$ cat src/rtl/pattern_pkg.sv
// Shared types for the pattern player: FSM states, the 2-bit symbol and its lamp decode.
package pattern_pkg;

  typedef enum logic [2:0] {
    IDLE,
    FETCH,
    SHOW,
    GAP,
    DONE
  } state_t;

  typedef logic [1:0] symbol_t;

  function automatic logic [3:0] symbol_to_led(input symbol_t sym);
    logic [3:0] led;
    case (sym)
      2'd0:    led = 4'b0001;
      2'd1:    led = 4'b0010;
      2'd2:    led = 4'b0100;
      default: led = 4'b1000;
    endcase
    return led;
  endfunction

endpackage

$ cat src/rtl/symbol_ram.sv
// DEPTH x 2-bit register file holding the stored sequence; synchronous write, asynchronous read.
module symbol_ram
  import pattern_pkg::*;
#(
  parameter int DEPTH = 16,
  parameter int AW    = $clog2(DEPTH)
) (
  input  logic          clk,
  input  logic          we,
  input  logic [AW-1:0] waddr,
  input  symbol_t       wdata,
  input  logic [AW-1:0] raddr,
  output symbol_t       rdata
);

  symbol_t mem [DEPTH];

  // NOTE: storage carries no reset; length bounds every read, so stale entries are never shown.
  always_ff @(posedge clk) begin
    if (we) mem[waddr] <= wdata;
  end

  assign rdata = mem[raddr];

endmodule

$ cat src/rtl/pattern_player.sv
// Records random 2-bit symbols fetched from an upstream LFSR and plays them back on a one-hot
// lamp, each symbol lit for ON_TICKS prescaler strobes followed by an OFF_TICKS dark gap.
module pattern_player
  import pattern_pkg::*;
#(
  parameter int DEPTH     = 16,
  parameter int ON_TICKS  = 4,
  parameter int OFF_TICKS = 2,
  localparam int IDX_W    = $clog2(DEPTH),
  localparam int LEN_W    = IDX_W + 1
) (
  input  logic             clk,
  input  logic             rst,
  input  logic [7:0]       lfsr_out,
  input  logic             lfsr_valid,
  output logic             lfsr_enable,
  input  logic             append,
  input  logic             play,
  input  logic             clear,
  input  logic             tick,
  output logic [3:0]       led,
  output logic [LEN_W-1:0] length,
  output logic             full,
  output logic             busy,
  output logic             play_done
);

  localparam int CNT_MAX = (ON_TICKS > OFF_TICKS) ? ON_TICKS : OFF_TICKS;
  localparam int CNT_W   = (CNT_MAX > 1) ? $clog2(CNT_MAX) : 1;

  state_t           state, state_next;
  logic [IDX_W-1:0] index;
  logic [CNT_W-1:0] tick_cnt;
  symbol_t          rd_sym;
  logic             ram_we;
  logic             on_end, off_end, last_sym;
  logic             unused_lfsr_bits;

  assign unused_lfsr_bits = ^lfsr_out[7:2];

  // Only the low two LFSR bits form a symbol; a write squashed by reset never lands.
  assign ram_we = rst && (state == FETCH) && lfsr_valid;

  symbol_ram #(.DEPTH(DEPTH)) u_ram (
    .clk   (clk),
    .we    (ram_we),
    .waddr (length[IDX_W-1:0]),
    .wdata (lfsr_out[1:0]),
    .raddr (index),
    .rdata (rd_sym)
  );

  assign on_end   = tick && (tick_cnt == CNT_W'(ON_TICKS - 1));
  assign off_end  = tick && (tick_cnt == CNT_W'(OFF_TICKS - 1));
  assign last_sym = ({1'b0, index} == (length - LEN_W'(1)));

  assign full        = (length == LEN_W'(DEPTH));
  assign busy        = (state != IDLE);
  assign lfsr_enable = (state == FETCH);
  assign play_done   = (state == DONE);
  assign led         = (state == SHOW) ? symbol_to_led(rd_sym) : 4'b0000;

  // NOTE: sequential state uses non-blocking assignments so every register samples pre-edge values.
  always_ff @(posedge clk) begin
    if (!rst) begin
      state    <= IDLE;
      length   <= '0;
      index    <= '0;
      tick_cnt <= '0;
    end else begin
      state <= state_next;
      case (state)
        IDLE: begin
          if (clear) begin
            length <= '0;
          end else if (play) begin
            index    <= '0;
            tick_cnt <= '0;
          end
        end
        FETCH: begin
          if (lfsr_valid) length <= length + LEN_W'(1);
        end
        SHOW: begin
          if (on_end)    tick_cnt <= '0;
          else if (tick) tick_cnt <= tick_cnt + CNT_W'(1);
        end
        GAP: begin
          if (off_end) begin
            tick_cnt <= '0;
            if (!last_sym) index <= index + IDX_W'(1);
          end else if (tick) begin
            tick_cnt <= tick_cnt + CNT_W'(1);
          end
        end
        default: ;
      endcase
    end
  end

  // NOTE: state_next is defaulted before the case so no path through this block infers a latch.
  always_comb begin
    state_next = state;
    case (state)
      IDLE: begin
        if (clear)                 state_next = IDLE;
        else if (play)             state_next = (length == '0) ? DONE : SHOW;
        else if (append && !full)  state_next = FETCH;
      end
      FETCH:   if (lfsr_valid) state_next = IDLE;
      SHOW:    if (on_end)     state_next = GAP;
      GAP:     if (off_end)    state_next = last_sym ? DONE : SHOW;
      DONE:    state_next = IDLE;
      default: state_next = IDLE;
    endcase
  end

endmodule

$ cat config.mk
export PLATFORM = ihp-sg13g2
export DESIGN_NAME = pattern_player
export DESIGN_NICKNAME = d
export VERILOG_FILES = /design/src/rtl/pattern_pkg.sv /design/src/rtl/symbol_ram.sv /design/src/rtl/pattern_player.sv
export SDC_FILE = /design/constraint.sdc
export NUM_CORES = 1
export LEC_CHECK = 0
export BUFFER_PORTS_ARGS = -buffer_cell sg13g2_buf_1
export CORE_MARGIN = 20
export CORE_UTILIZATION = 45
export DETAILED_ROUTE_END_ITERATION = 16
export GPL_ROUTABILITY_DRIVEN = 1
export PLACE_DENSITY_LB_ADDON = 0.12
export SKIP_CTS_REPAIR_TIMING = 1
export SYNTH_ARGS = -nofsm -noshare
export SYNTH_HDL_FRONTEND = slang
export SYNTH_HIERARCHICAL = 1
export SYNTH_SLANG_ARGS = --single-unit
$ cat constraint.sdc
create_clock -name clk -period 1.95 [get_ports clk]
set_input_delay 0.39 -clock clk [delete_from_list [all_inputs] [get_ports clk]]
set_output_delay 0.39 -clock clk [all_outputs]
set_load 0.01 [all_outputs]
==> metrics.yaml, run 1 <==
post_layout_minimum_cycle_time_ps: 1790
row_count: 26
switching_share_pct: 15.55
initial_core_util_pct: 47.62
synthesis.area_sq_um: 4830
root_buffer: "sg13g2_buf_4"
finalCritPeriodShare_pct: 91.80
power_density_nw_per_um2: 327.6
totalWireLength_um: 8134
multi_input_comb_area_sq_um: 2400
place.port_buffers: 21
post_route_cells_drive_above_1_share_pct: 7.267
clock_tree_from_tritoncts: "done"
n_antenna_cell: 0
outcome: "finished, final reports clean"
crit_path_max_fanout: 7
required_time_of_the_critical_path_ps: 1560
rsz_0062_raised_after_global_routing: "false"
routed_via_count: 1996
synthCells: 254
ys_seq_area_share_pct: 46.66
critPathCaptureType: "output port"
register_area_sq_um: 2255
max_cap_viol_count: 0
filler_cell_count: 579
yosysWarningCount: 4
yosys.area.top_type: "sg13g2_dfrbpq_1"
gp_congestion: 0.4789
grt_residual_overflow: 0
grt_antenna_before_repair: 0
final_util_pct: 54.03
skew_ps: 6.132
ios: 28
core_area_sq_um: 10140
clk_pin_slew_worst_paths_ps: 50
ys_dominant_reg_cell: "sg13g2_dfrbpq_1"
dpl.hpwl_um: 6391
grt_max_degree: 9
routedWlPerCell_um: 23.65
synth_top_area_share_pct: 46.66
drv_fanout: 0
most_frequently_used_cell_type_in_the_post_synthesis_netlist: "sg13g2_dfrbpq_1"
die_width_um: 143.6
setup_tns_after_final_layout_ps: 0
metal4_wirelength_um: 63
timing.hold.worst.class: "flop to flop"
cts_made_buffers: 9
remaining_drc_errors: 0
route.layer.metal2.wl_um: 4535
metal3_wirelength_um: 3536
power_frac_clock_pct: 20.9
ys_top_cells_by_count: "46 x sg13g2_dfrbpq_1, 30 x sg13g2_mux2_1, 26 x sg13g2_nor2_1, 20 x sg13g2_nand2_1, 15 x sg13g2_nor3_1"
global_route.usage.total_pct: 5.993
layout-area-overhead-vs-synth_pct: 13.45
total_leakage_power_nw: 309.8
synth_area_per_cell_sq_um: 19.02
grt_pass1_wl_um: 13510
tightestPinTransition_ps: 281.8
timing.final.hold_violations: 0
firstDrtPassIters: 4
cts_buffer_depth: 2
insertion_delay_ps: 230
cts_sinks: 46
maxClockFrequency_ghz: 0.5586
slew_viol_final: 0
switching_power_summed_over_all_nets_mw: 0.2792
yosysUniqueCellTypes: 36
critPathKind: "flop to output port"
finalNetCount: 359
slew_headroom_pct: 88.76
postRouteAntennaNets: 0
cts.htree.levels: 3
n_tap_cell: 0
worst_voltage_drop_across_the_vdd_grid_mv: 3.333
seqPwrFrac_pct: 72.6
dieArea_sq_um: 20620
final-setup-viol-count: 0
drt_first_iter_violations: 148
yosys_register_bits: 46
cells_taking_the_most_area_after_synthesis: "sg13g2_dfrbpq_1 47%, sg13g2_mux2_1 11%, sg13g2_mux4_1 6.3%"
power.share.combinational_pct: 6.4
arrival_ps: 1400
grt_pass1_vias: 2152
finalHoldWorstSlack_ps: 320.7
pint_mw: 1.516
vias_per_cell: 5.802
startpoint_type: "flop"
die_h_um: 143.6
[power groups by stage]
stage               Clock [mW]  Sequential (mW)  Combinational [mW]
floorplan                    0             1.32              0.0824
global placement             0             1.32               0.114
detailed placement           0             1.32               0.114
CTS                      0.391             1.30               0.115
global route             0.423             1.30               0.133
finish                   0.376             1.30               0.115
[per-stage QoR]
stage	area, sq um	setup WS, ps	cells	power, mW
final	5479	159.8	344	1.795
after global routing	5479	25.94	344	1.860
after CTS	5478	9.363	344	1.810
after detailed placement	5336	276.3	333	1.435
after global placement	5336	293.0	333	1.435
after floorplan	5149	493.0	298	1.401
[per-layer routing]
layer   part of all wire, %  vias up  track usage [%]
Metal4                 0.77        0                0
Metal5                    0        -                0
Metal2                   56      883            15.24
Metal3                   43       15            9.410
Metal1                    -     1098                -
[logic make-up (layout without fill, tap and decap cells)]
| family | after synthesis | count (layout) | share of synthesized area, % |
|---|---|---|---|
| simple gates | 122 | 122 | 24.01 |
| flops | 46 | 46 | 46.66 |
| mux | 42 | 42 | 19.23 |
| compound gates | 24 | 24 | 5.255 |
| buf+inv | 14 | 60 | 3.344 |
| xor+xnor | 4 | 4 | 1.202 |
| other cells | 2 | 46 | 0.3005 |
[final cells by class]
class	count	area share, %
timing repair buffer	43	5.762
clock inverter	2	0.1987
inverter	6	0.5960
tie	46	6.093
multi-input combinational	192	43.81
sequential	46	41.16
clock buffer	9	2.384
[sequential cells by signal, summed over array words and instances (netlist names)]
signal,count
index,4
length,5
state,3
tick_cnt,2
u_ram/mem,32
[worst max-delay path, stage by stage, from the launching register on]
cell             delay [ps]
sg13g2_dfrbpq_1         330
sg13g2_buf_1            170
sg13g2_mux4_1           170
sg13g2_nand2_1           60
sg13g2_nand3_1          160
sg13g2_nor3_1           140
sg13g2_buf_1            130
[layout by cell type, fill, tap and decap left out, drive strengths merged, types with 3 or more instances in the layout]
cell and count:
nand3 14, nor3 21, xnor2 3, or4 3, inv 8, and2 5, a21o 4, nand2b 8
nor4 4, nor2b 5, o21ai 6, a22oi 6, buf 52, nor2 26, nand2 20, mux4 8
dfrbpq 46, tiehi 46, nand4 6, nand3b 5, mux2 34, a21oi 6
[path summary, 6_finish.rpt]
check / start / end / slack (ps) / cells after the start
worst max-delay path: index[0] / led[1] / 160 / 6
worst min-delay path: u_ram/mem[13][0] / u_ram/mem[13][0] / 320 / 1
worst max register to register: state[2] / u_ram/mem[7][0] / 360 / 8
worst min register to register: u_ram/mem[13][0] / u_ram/mem[13][0] / 320 / 1
No activity file was read; power rests on OpenSTA's default activity.
==> run 2, diff against run 1 <==
Settings changed: GPL_TIMING_DRIVEN set to 0, REMOVE_ABC_BUFFERS set to 1.
==> metrics.yaml, run 2 (synthesized netlist as in run 1, its figures left out) <==
remaining_drc_errors: 0  # unchanged
drv_fanout: 0  # unchanged
largest_register_ff_count: 32  # unchanged
vias_per_cell: 5.943  # was 5.802
required_time_of_the_critical_path_ps: 1560  # about the same
insertion_delay_ps: 230  # about the same
layout_common_cells: "46 x sg13g2_tiehi, 44 x sg13g2_buf_1, 44 x sg13g2_dfrbpq_1"  # was 46 x sg13g2_tiehi, 45 x sg13g2_dfrbpq_1, 41 x sg13g2_buf_1
rsz_0062_raised_after_global_routing: "false"  # unchanged
firstDrtPassIters: 4  # unchanged
power_density_nw_per_um2: 324.3  # was 327.6 nW/um^2
postRouteAntennaNets: 0  # unchanged
core_area_sq_um: 10140  # unchanged
final_cell_area_sq_um: 5547  # was 5479 sq um
cts_sinks: 46  # unchanged
place.port_buffers: 21  # unchanged
skew_ps: 4.715  # was 6.132 ps
max_cap_viol_count: 0  # unchanged
tightestPinTransition_ps: 295.1  # was 281.8 ps
regMostFlops: "u_ram/mem"  # unchanged
ff2ff_setup_slack_ps: 200  # was 360 ps
n_tap_cell: 0  # unchanged
post_route_cells_drive_above_1_share_pct: 8.286  # was 7.267%
die_h_um: 143.6  # unchanged
grt_max_degree: 9  # unchanged
power_frac_clock_pct: 21.2  # was 20.9%
layout_top_registers: "u_ram/mem: 32 flops, length: 5 flops, index: 4 flops"  # unchanged
layout-area-overhead-vs-synth_pct: 14.84  # was 13.45%
grt_antenna_before_repair: 0  # unchanged
finalCritPeriodShare_pct: 91.33  # was 91.80%
dieArea_sq_um: 20620  # unchanged
detailedPlace.worstSlack_ps: 154.8  # was 276.3 ps
die_width_um: 143.6  # unchanged
clk_pin_slew_worst_paths_ps: 50  # about the same
timing.final.hold_violations: 0  # unchanged
total_power_mw: 1.799  # was 1.795 mW
worst_voltage_drop_across_the_vdd_grid_mv: 3.912  # was 3.333 mV
grt_residual_overflow: 0  # unchanged
dpl.hpwl_um: 6508  # was 6391 um
ios: 28  # unchanged
row_count: 26  # unchanged
routed_via_count: 2080  # was 1996
global_route.usage.total_pct: 5.908  # was 5.993%
n_antenna_cell: 0  # unchanged
pint_mw: 1.516  # about the same
post_dp_cell_area_sq_um: 5362  # was 5336 sq um
switching_power_summed_over_all_nets_mw: 0.2825  # was 0.2792 mW
final-setup-viol-count: 0  # unchanged
seqPwrFrac_pct: 72.4  # was 72.6%
cts_buffer_depth: 2  # unchanged
gp_congestion: 0.4628  # was 0.4789
drt_first_iter_violations: 94  # was 148
min_from: "u_ram/mem[4][1]"  # was u_ram/mem[13][0]
setup_slack_ps: 169.1  # was 159.8 ps
startpoint_type: "flop"  # unchanged
totalWireLength_um: 8357  # was 8134 um
switching_share_pct: 15.70  # was 15.55%
timing.hold.worst.class: "flop to flop"  # unchanged
slew_headroom_pct: 88.23  # was 88.76%
cts.htree.levels: 3  # unchanged
final_util_pct: 54.69  # was 54.03%
cts_made_buffers: 9  # unchanged
arrival_ps: 1390  # was 1400 ps
power.share.combinational_pct: 6.4  # about the same
critPathKind: "flop to output port"  # unchanged
initial_core_util_pct: 47.62  # unchanged
timing.rr.start: "state[0]"  # was state[2]
post_layout_minimum_cycle_time_ps: 1781  # was 1790 ps
maxClockFrequency_ghz: 0.5615  # was 0.5586 GHz
critPathCaptureType: "output port"  # unchanged
clock_tree_from_tritoncts: "done"  # unchanged
routedWlPerCell_um: 23.88  # was 23.65 um
grt_pass1_wl_um: 13460  # was 13510 um
crit_path_start: "index[2]"  # was index[0]
total_leakage_power_nw: 306.0  # was 309.8 nW
grt_pass1_vias: 2162  # was 2152
slew_viol_final: 0  # unchanged
crit_path_max_fanout: 8  # was 7
root_buffer: "sg13g2_buf_4"  # unchanged
finalNetCount: 365  # was 359
final_common_cell: "sg13g2_tiehi"  # unchanged
setup_tns_after_final_layout_ps: 0  # unchanged
outcome: "finished, final reports clean"  # unchanged
run 2: cell count changes in the layout (fill, tap and decap cells not counted), sizes merged:
cell,change
buf,+6
run 2: worst max-delay path: stages, from the launching register on:
cell and delay [ps]:
sg13g2_dfrbpq_2 300, sg13g2_buf_2 190, sg13g2_mux4_1 250, sg13g2_nand2_1 40
sg13g2_nand3_1 120, sg13g2_nor3_1 140, sg13g2_buf_1 120
run 2: final timing paths:
kind / cells past startpoint / to
worst max register to register: 10 / u_ram/mem[2][0]
worst max-delay path: 6 / led[0]
worst min-delay path: 1 / u_ram/mem[4][1]
worst min register to register: 1 / u_ram/mem[4][1]
run 2: area by class of cell:
class,count,area [sq um]
fill,573,4596
multi-input combinational,192,2400
sequential,46,2257
timing repair buffer,49,381.0
tie,46,333.8
clock buffer,9,130.6
inverter,6,32.66
clock inverter,2,10.89
run 2: per-layer routing:
layer	track usage, %	wire length (um)	up-vias
Metal5	0	0	-
Metal4	0	81	0
Metal3	9.726	3759	29
Metal2	14.44	4516	936
Metal1	-	-	1115
run 2: through the flow:
stage / hold WS [ps] / std cells
global placement: 308.4 / 311
detailed placement: 310.4 / 337
floorplan: 297.7 / 290
CTS: 324.2 / 348
finish: 321.8 / 350
global route: 336.4 / 350
run 2: power by group through the flow:
stage                     sequential (mW)  combinational (mW)  clock, mW
final                                1.30               0.115      0.382
after CTS                            1.30               0.116      0.395
after floorplan                      1.32              0.0745          0
after global routing                 1.30               0.131      0.429
after global placement               1.32               0.104          0
after detailed placement             1.32               0.115          0
==> run 3, diff against run 2 <==
==> constraint.sdc (replaced) <==
create_clock -name clk -period 1.95 [get_ports clk]
set_input_delay 0.2925 -clock clk [delete_from_list [all_inputs] [get_ports clk]]
set_output_delay 0.2925 -clock clk [all_outputs]
set_load 0.01 [all_outputs]
==> metrics.yaml, run 3 (synthesized netlist as in run 1, its figures left out) <==
layout_top_registers: "u_ram/mem: 32 flops, length: 5 flops, index: 4 flops"  # unchanged
cts_made_buffers: 9  # unchanged
numPlacedInstances: 337  # unchanged
ios: 28  # unchanged
skew_ps: 5.627  # was 4.715 ps
initial_core_util_pct: 47.62  # unchanged
min_to: "length[0]"  # was u_ram/mem[4][1]
outcome: "finished, final reports clean"  # unchanged
timing.hold.worst.class: "primary input to flop"  # was flop to flop
cp_cell_sequence: "buf_1, buf_4, mux4_1, nand3_1, nand3_1, nor3_1, buf_1"  # was buf_2, mux4_1, nand2_1, nand3_1, nor3_1, buf_1
layout_common_cells: "46 x sg13g2_buf_1, 46 x sg13g2_tiehi, 45 x sg13g2_dfrbpq_1"  # was 46 x sg13g2_tiehi, 44 x sg13g2_buf_1, 44 x sg13g2_dfrbpq_1
layout-area-overhead-vs-synth_pct: 14.91  # was 14.84%
grt.metal3_usage_pct: 9.726  # unchanged
grt.metal2_usage_pct: 14.44  # unchanged
regMostFlops: "u_ram/mem"  # unchanged
critPathKind: "flop to output port"  # unchanged
timing.rr.start: "state[0]"  # unchanged
startpoint_type: "flop"  # unchanged
routedWlPerCell_um: 23.79  # was 23.88 um
power_frac_clock_pct: 21.2  # about the same
drt_first_iter_violations: 117  # was 94
total_leakage_power_nw: 305.6  # was 306.0 nW
grt_pass1_vias: 2162  # unchanged
finalCritPeriodShare_pct: 92.27  # was 91.33%
clk_pin_slew_worst_paths_ps: 50  # about the same
post_route_cells_drive_above_1_share_pct: 7.692  # was 8.286%
post_layout_nonfiller_instances: 351  # was 350
grt_pass1_wl_um: 13460  # unchanged
grt-busiest-layer: "Metal2"  # unchanged
cts_sinks: 46  # unchanged
rsz_0062_raised_after_global_routing: "false"  # unchanged
pint_mw: 1.516  # about the same
grt_use_metal4_pct: 0  # unchanged
global_route.usage.total_pct: 5.908  # unchanged
maxClockFrequency_ghz: 0.5558  # was 0.5615 GHz
grt_max_degree: 9  # unchanged
clock_tree_from_tritoncts: "done"  # unchanged
power.share.combinational_pct: 6.4  # about the same
routed_via_count: 2075  # was 2080
largest_register_ff_count: 32  # unchanged
grt_antenna_before_repair: 0  # unchanged
worst_voltage_drop_across_the_vdd_grid_mv: 3.922  # was 3.912 mV
total_power_mw: 1.798  # was 1.799 mW
critPathCaptureType: "output port"  # unchanged
power_density_nw_per_um2: 323.9  # was 324.3 nW/um^2
cts.htree.levels: 3  # unchanged
max_cap_viol_count: 0  # unchanged
vias_per_cell: 5.912  # was 5.943
n_antenna_cell: 0  # unchanged
timing.final.hold_violations: 0  # unchanged
dpl.hpwl_um: 6508  # unchanged
regToRegEndpoint: "u_ram/mem[2][0]"  # unchanged
crit_path_max_fanout: 8  # unchanged
n_tap_cell: 0  # unchanged
die_h_um: 143.6  # unchanged
row_count: 26  # unchanged
cpPeakStageDelay_ps: 240  # was 300 ps
setup_tns_after_final_layout_ps: 0  # unchanged
final_util_pct: 54.72  # was 54.69%
arrival_ps: 1510  # was 1390 ps
gp_congestion: 0.4628  # unchanged
insertion_delay_ps: 230  # about the same
post_layout_minimum_cycle_time_ps: 1799  # was 1781 ps
ff2ff_setup_slack_ps: 200  # about the same
core_area_sq_um: 10140  # unchanged
switching_share_pct: 15.66  # was 15.70%
postRouteAntennaNets: 0  # unchanged
tightestPinTransition_ps: 291.7  # was 295.1 ps
slew_headroom_pct: 88.37  # was 88.23%
drv_fanout: 0  # unchanged
seqPwrFrac_pct: 72.4  # about the same
switching_power_summed_over_all_nets_mw: 0.2815  # was 0.2825 mW
root_buffer: "sg13g2_buf_4"  # unchanged
dieArea_sq_um: 20620  # unchanged
die_width_um: 143.6  # unchanged
critPathSlowestCell: "sg13g2_mux4_1"  # was sg13g2_dfrbpq_2
place.port_buffers: 21  # unchanged
grt_residual_overflow: 0  # unchanged
finalNetCount: 366  # was 365
reg2regPathDepth: 10  # unchanged
min_from: "rst"  # was u_ram/mem[4][1]
firstDrtPassIters: 4  # unchanged
required_time_of_the_critical_path_ps: 1660  # was 1560 ps
final-setup-viol-count: 0  # unchanged
slew_viol_final: 0  # unchanged
cts_buffer_depth: 2  # unchanged
holdPathStages: 2  # was 1
remaining_drc_errors: 0  # unchanged
totalWireLength_um: 8350  # was 8357 um
[run 3: critical path: cells and delay by family, from the launching register on]
family | cells | cell delay [ps]
buffers and inverters | 3 | 530
AND/OR/NAND/NOR | 3 | 320
multiplexers | 1 | 240
flip-flops | 1 | 170
[run 3: cell type report]
cell class	instances	area [sq um]
tie cells	46	333.8
multi-input cells	192	2400
fillers	574	4592
repair buffers	50	386.5
clock inverters	2	10.89
flip-flops and latches	46	2255
inverters	6	32.66
clock buffers	9	130.6
[run 3: worst max path at each step]
| stage | start | end | slack, ps | cells after the start |
|---|---|---|---|---|
| final | index[0] | led[0] | 150 | 7 |
| after detailed placement | state[0] | u_ram/mem[14][0] | 180 | 8 |
| after CTS | index[2] | led[0] | -10 | 7 |
| after global routing | index[0] | led[1] | 20 | 7 |
| after floorplan | state[0] | u_ram/mem[10][0] | 490 | 7 |
| after global placement | rst | u_ram/mem[14][0] | 150 | 6 |
[run 3: metal layers]
layer / routed length [um] / vias up
Metal1: - / 1116
Metal4: 98 / 0
Metal3: 3747 / 21
Metal2: 4504 / 938
Metal5: 0 / -
[run 3: through the flow]
| step | hold slack, ps | cell area (sq um) | setup WS [ps] |
|---|---|---|---|
| 3_5_place_dp | 310.4 | 5362 | 179.4 |
| 3_3_place_gp | 308.4 | 5173 | 146.8 |
| 2_1_floorplan | 297.7 | 5020 | 492.0 |
| 5_1_grt | 246.6 | 5550 | 24.65 |
| 4_1_cts | 252.2 | 5503 | -10.21 |
| 6_report | 263.5 | 5550 | 150.8 |
[run 3: power groups by stage]
stage | clock network, mW | logic [mW] | registers (mW)
floorplan | 0 | 0.0745 | 1.32
global placement | 0 | 0.104 | 1.32
detailed placement | 0 | 0.115 | 1.32
CTS | 0.395 | 0.116 | 1.30
global route | 0.429 | 0.131 | 1.30
finish | 0.381 | 0.115 | 1.30
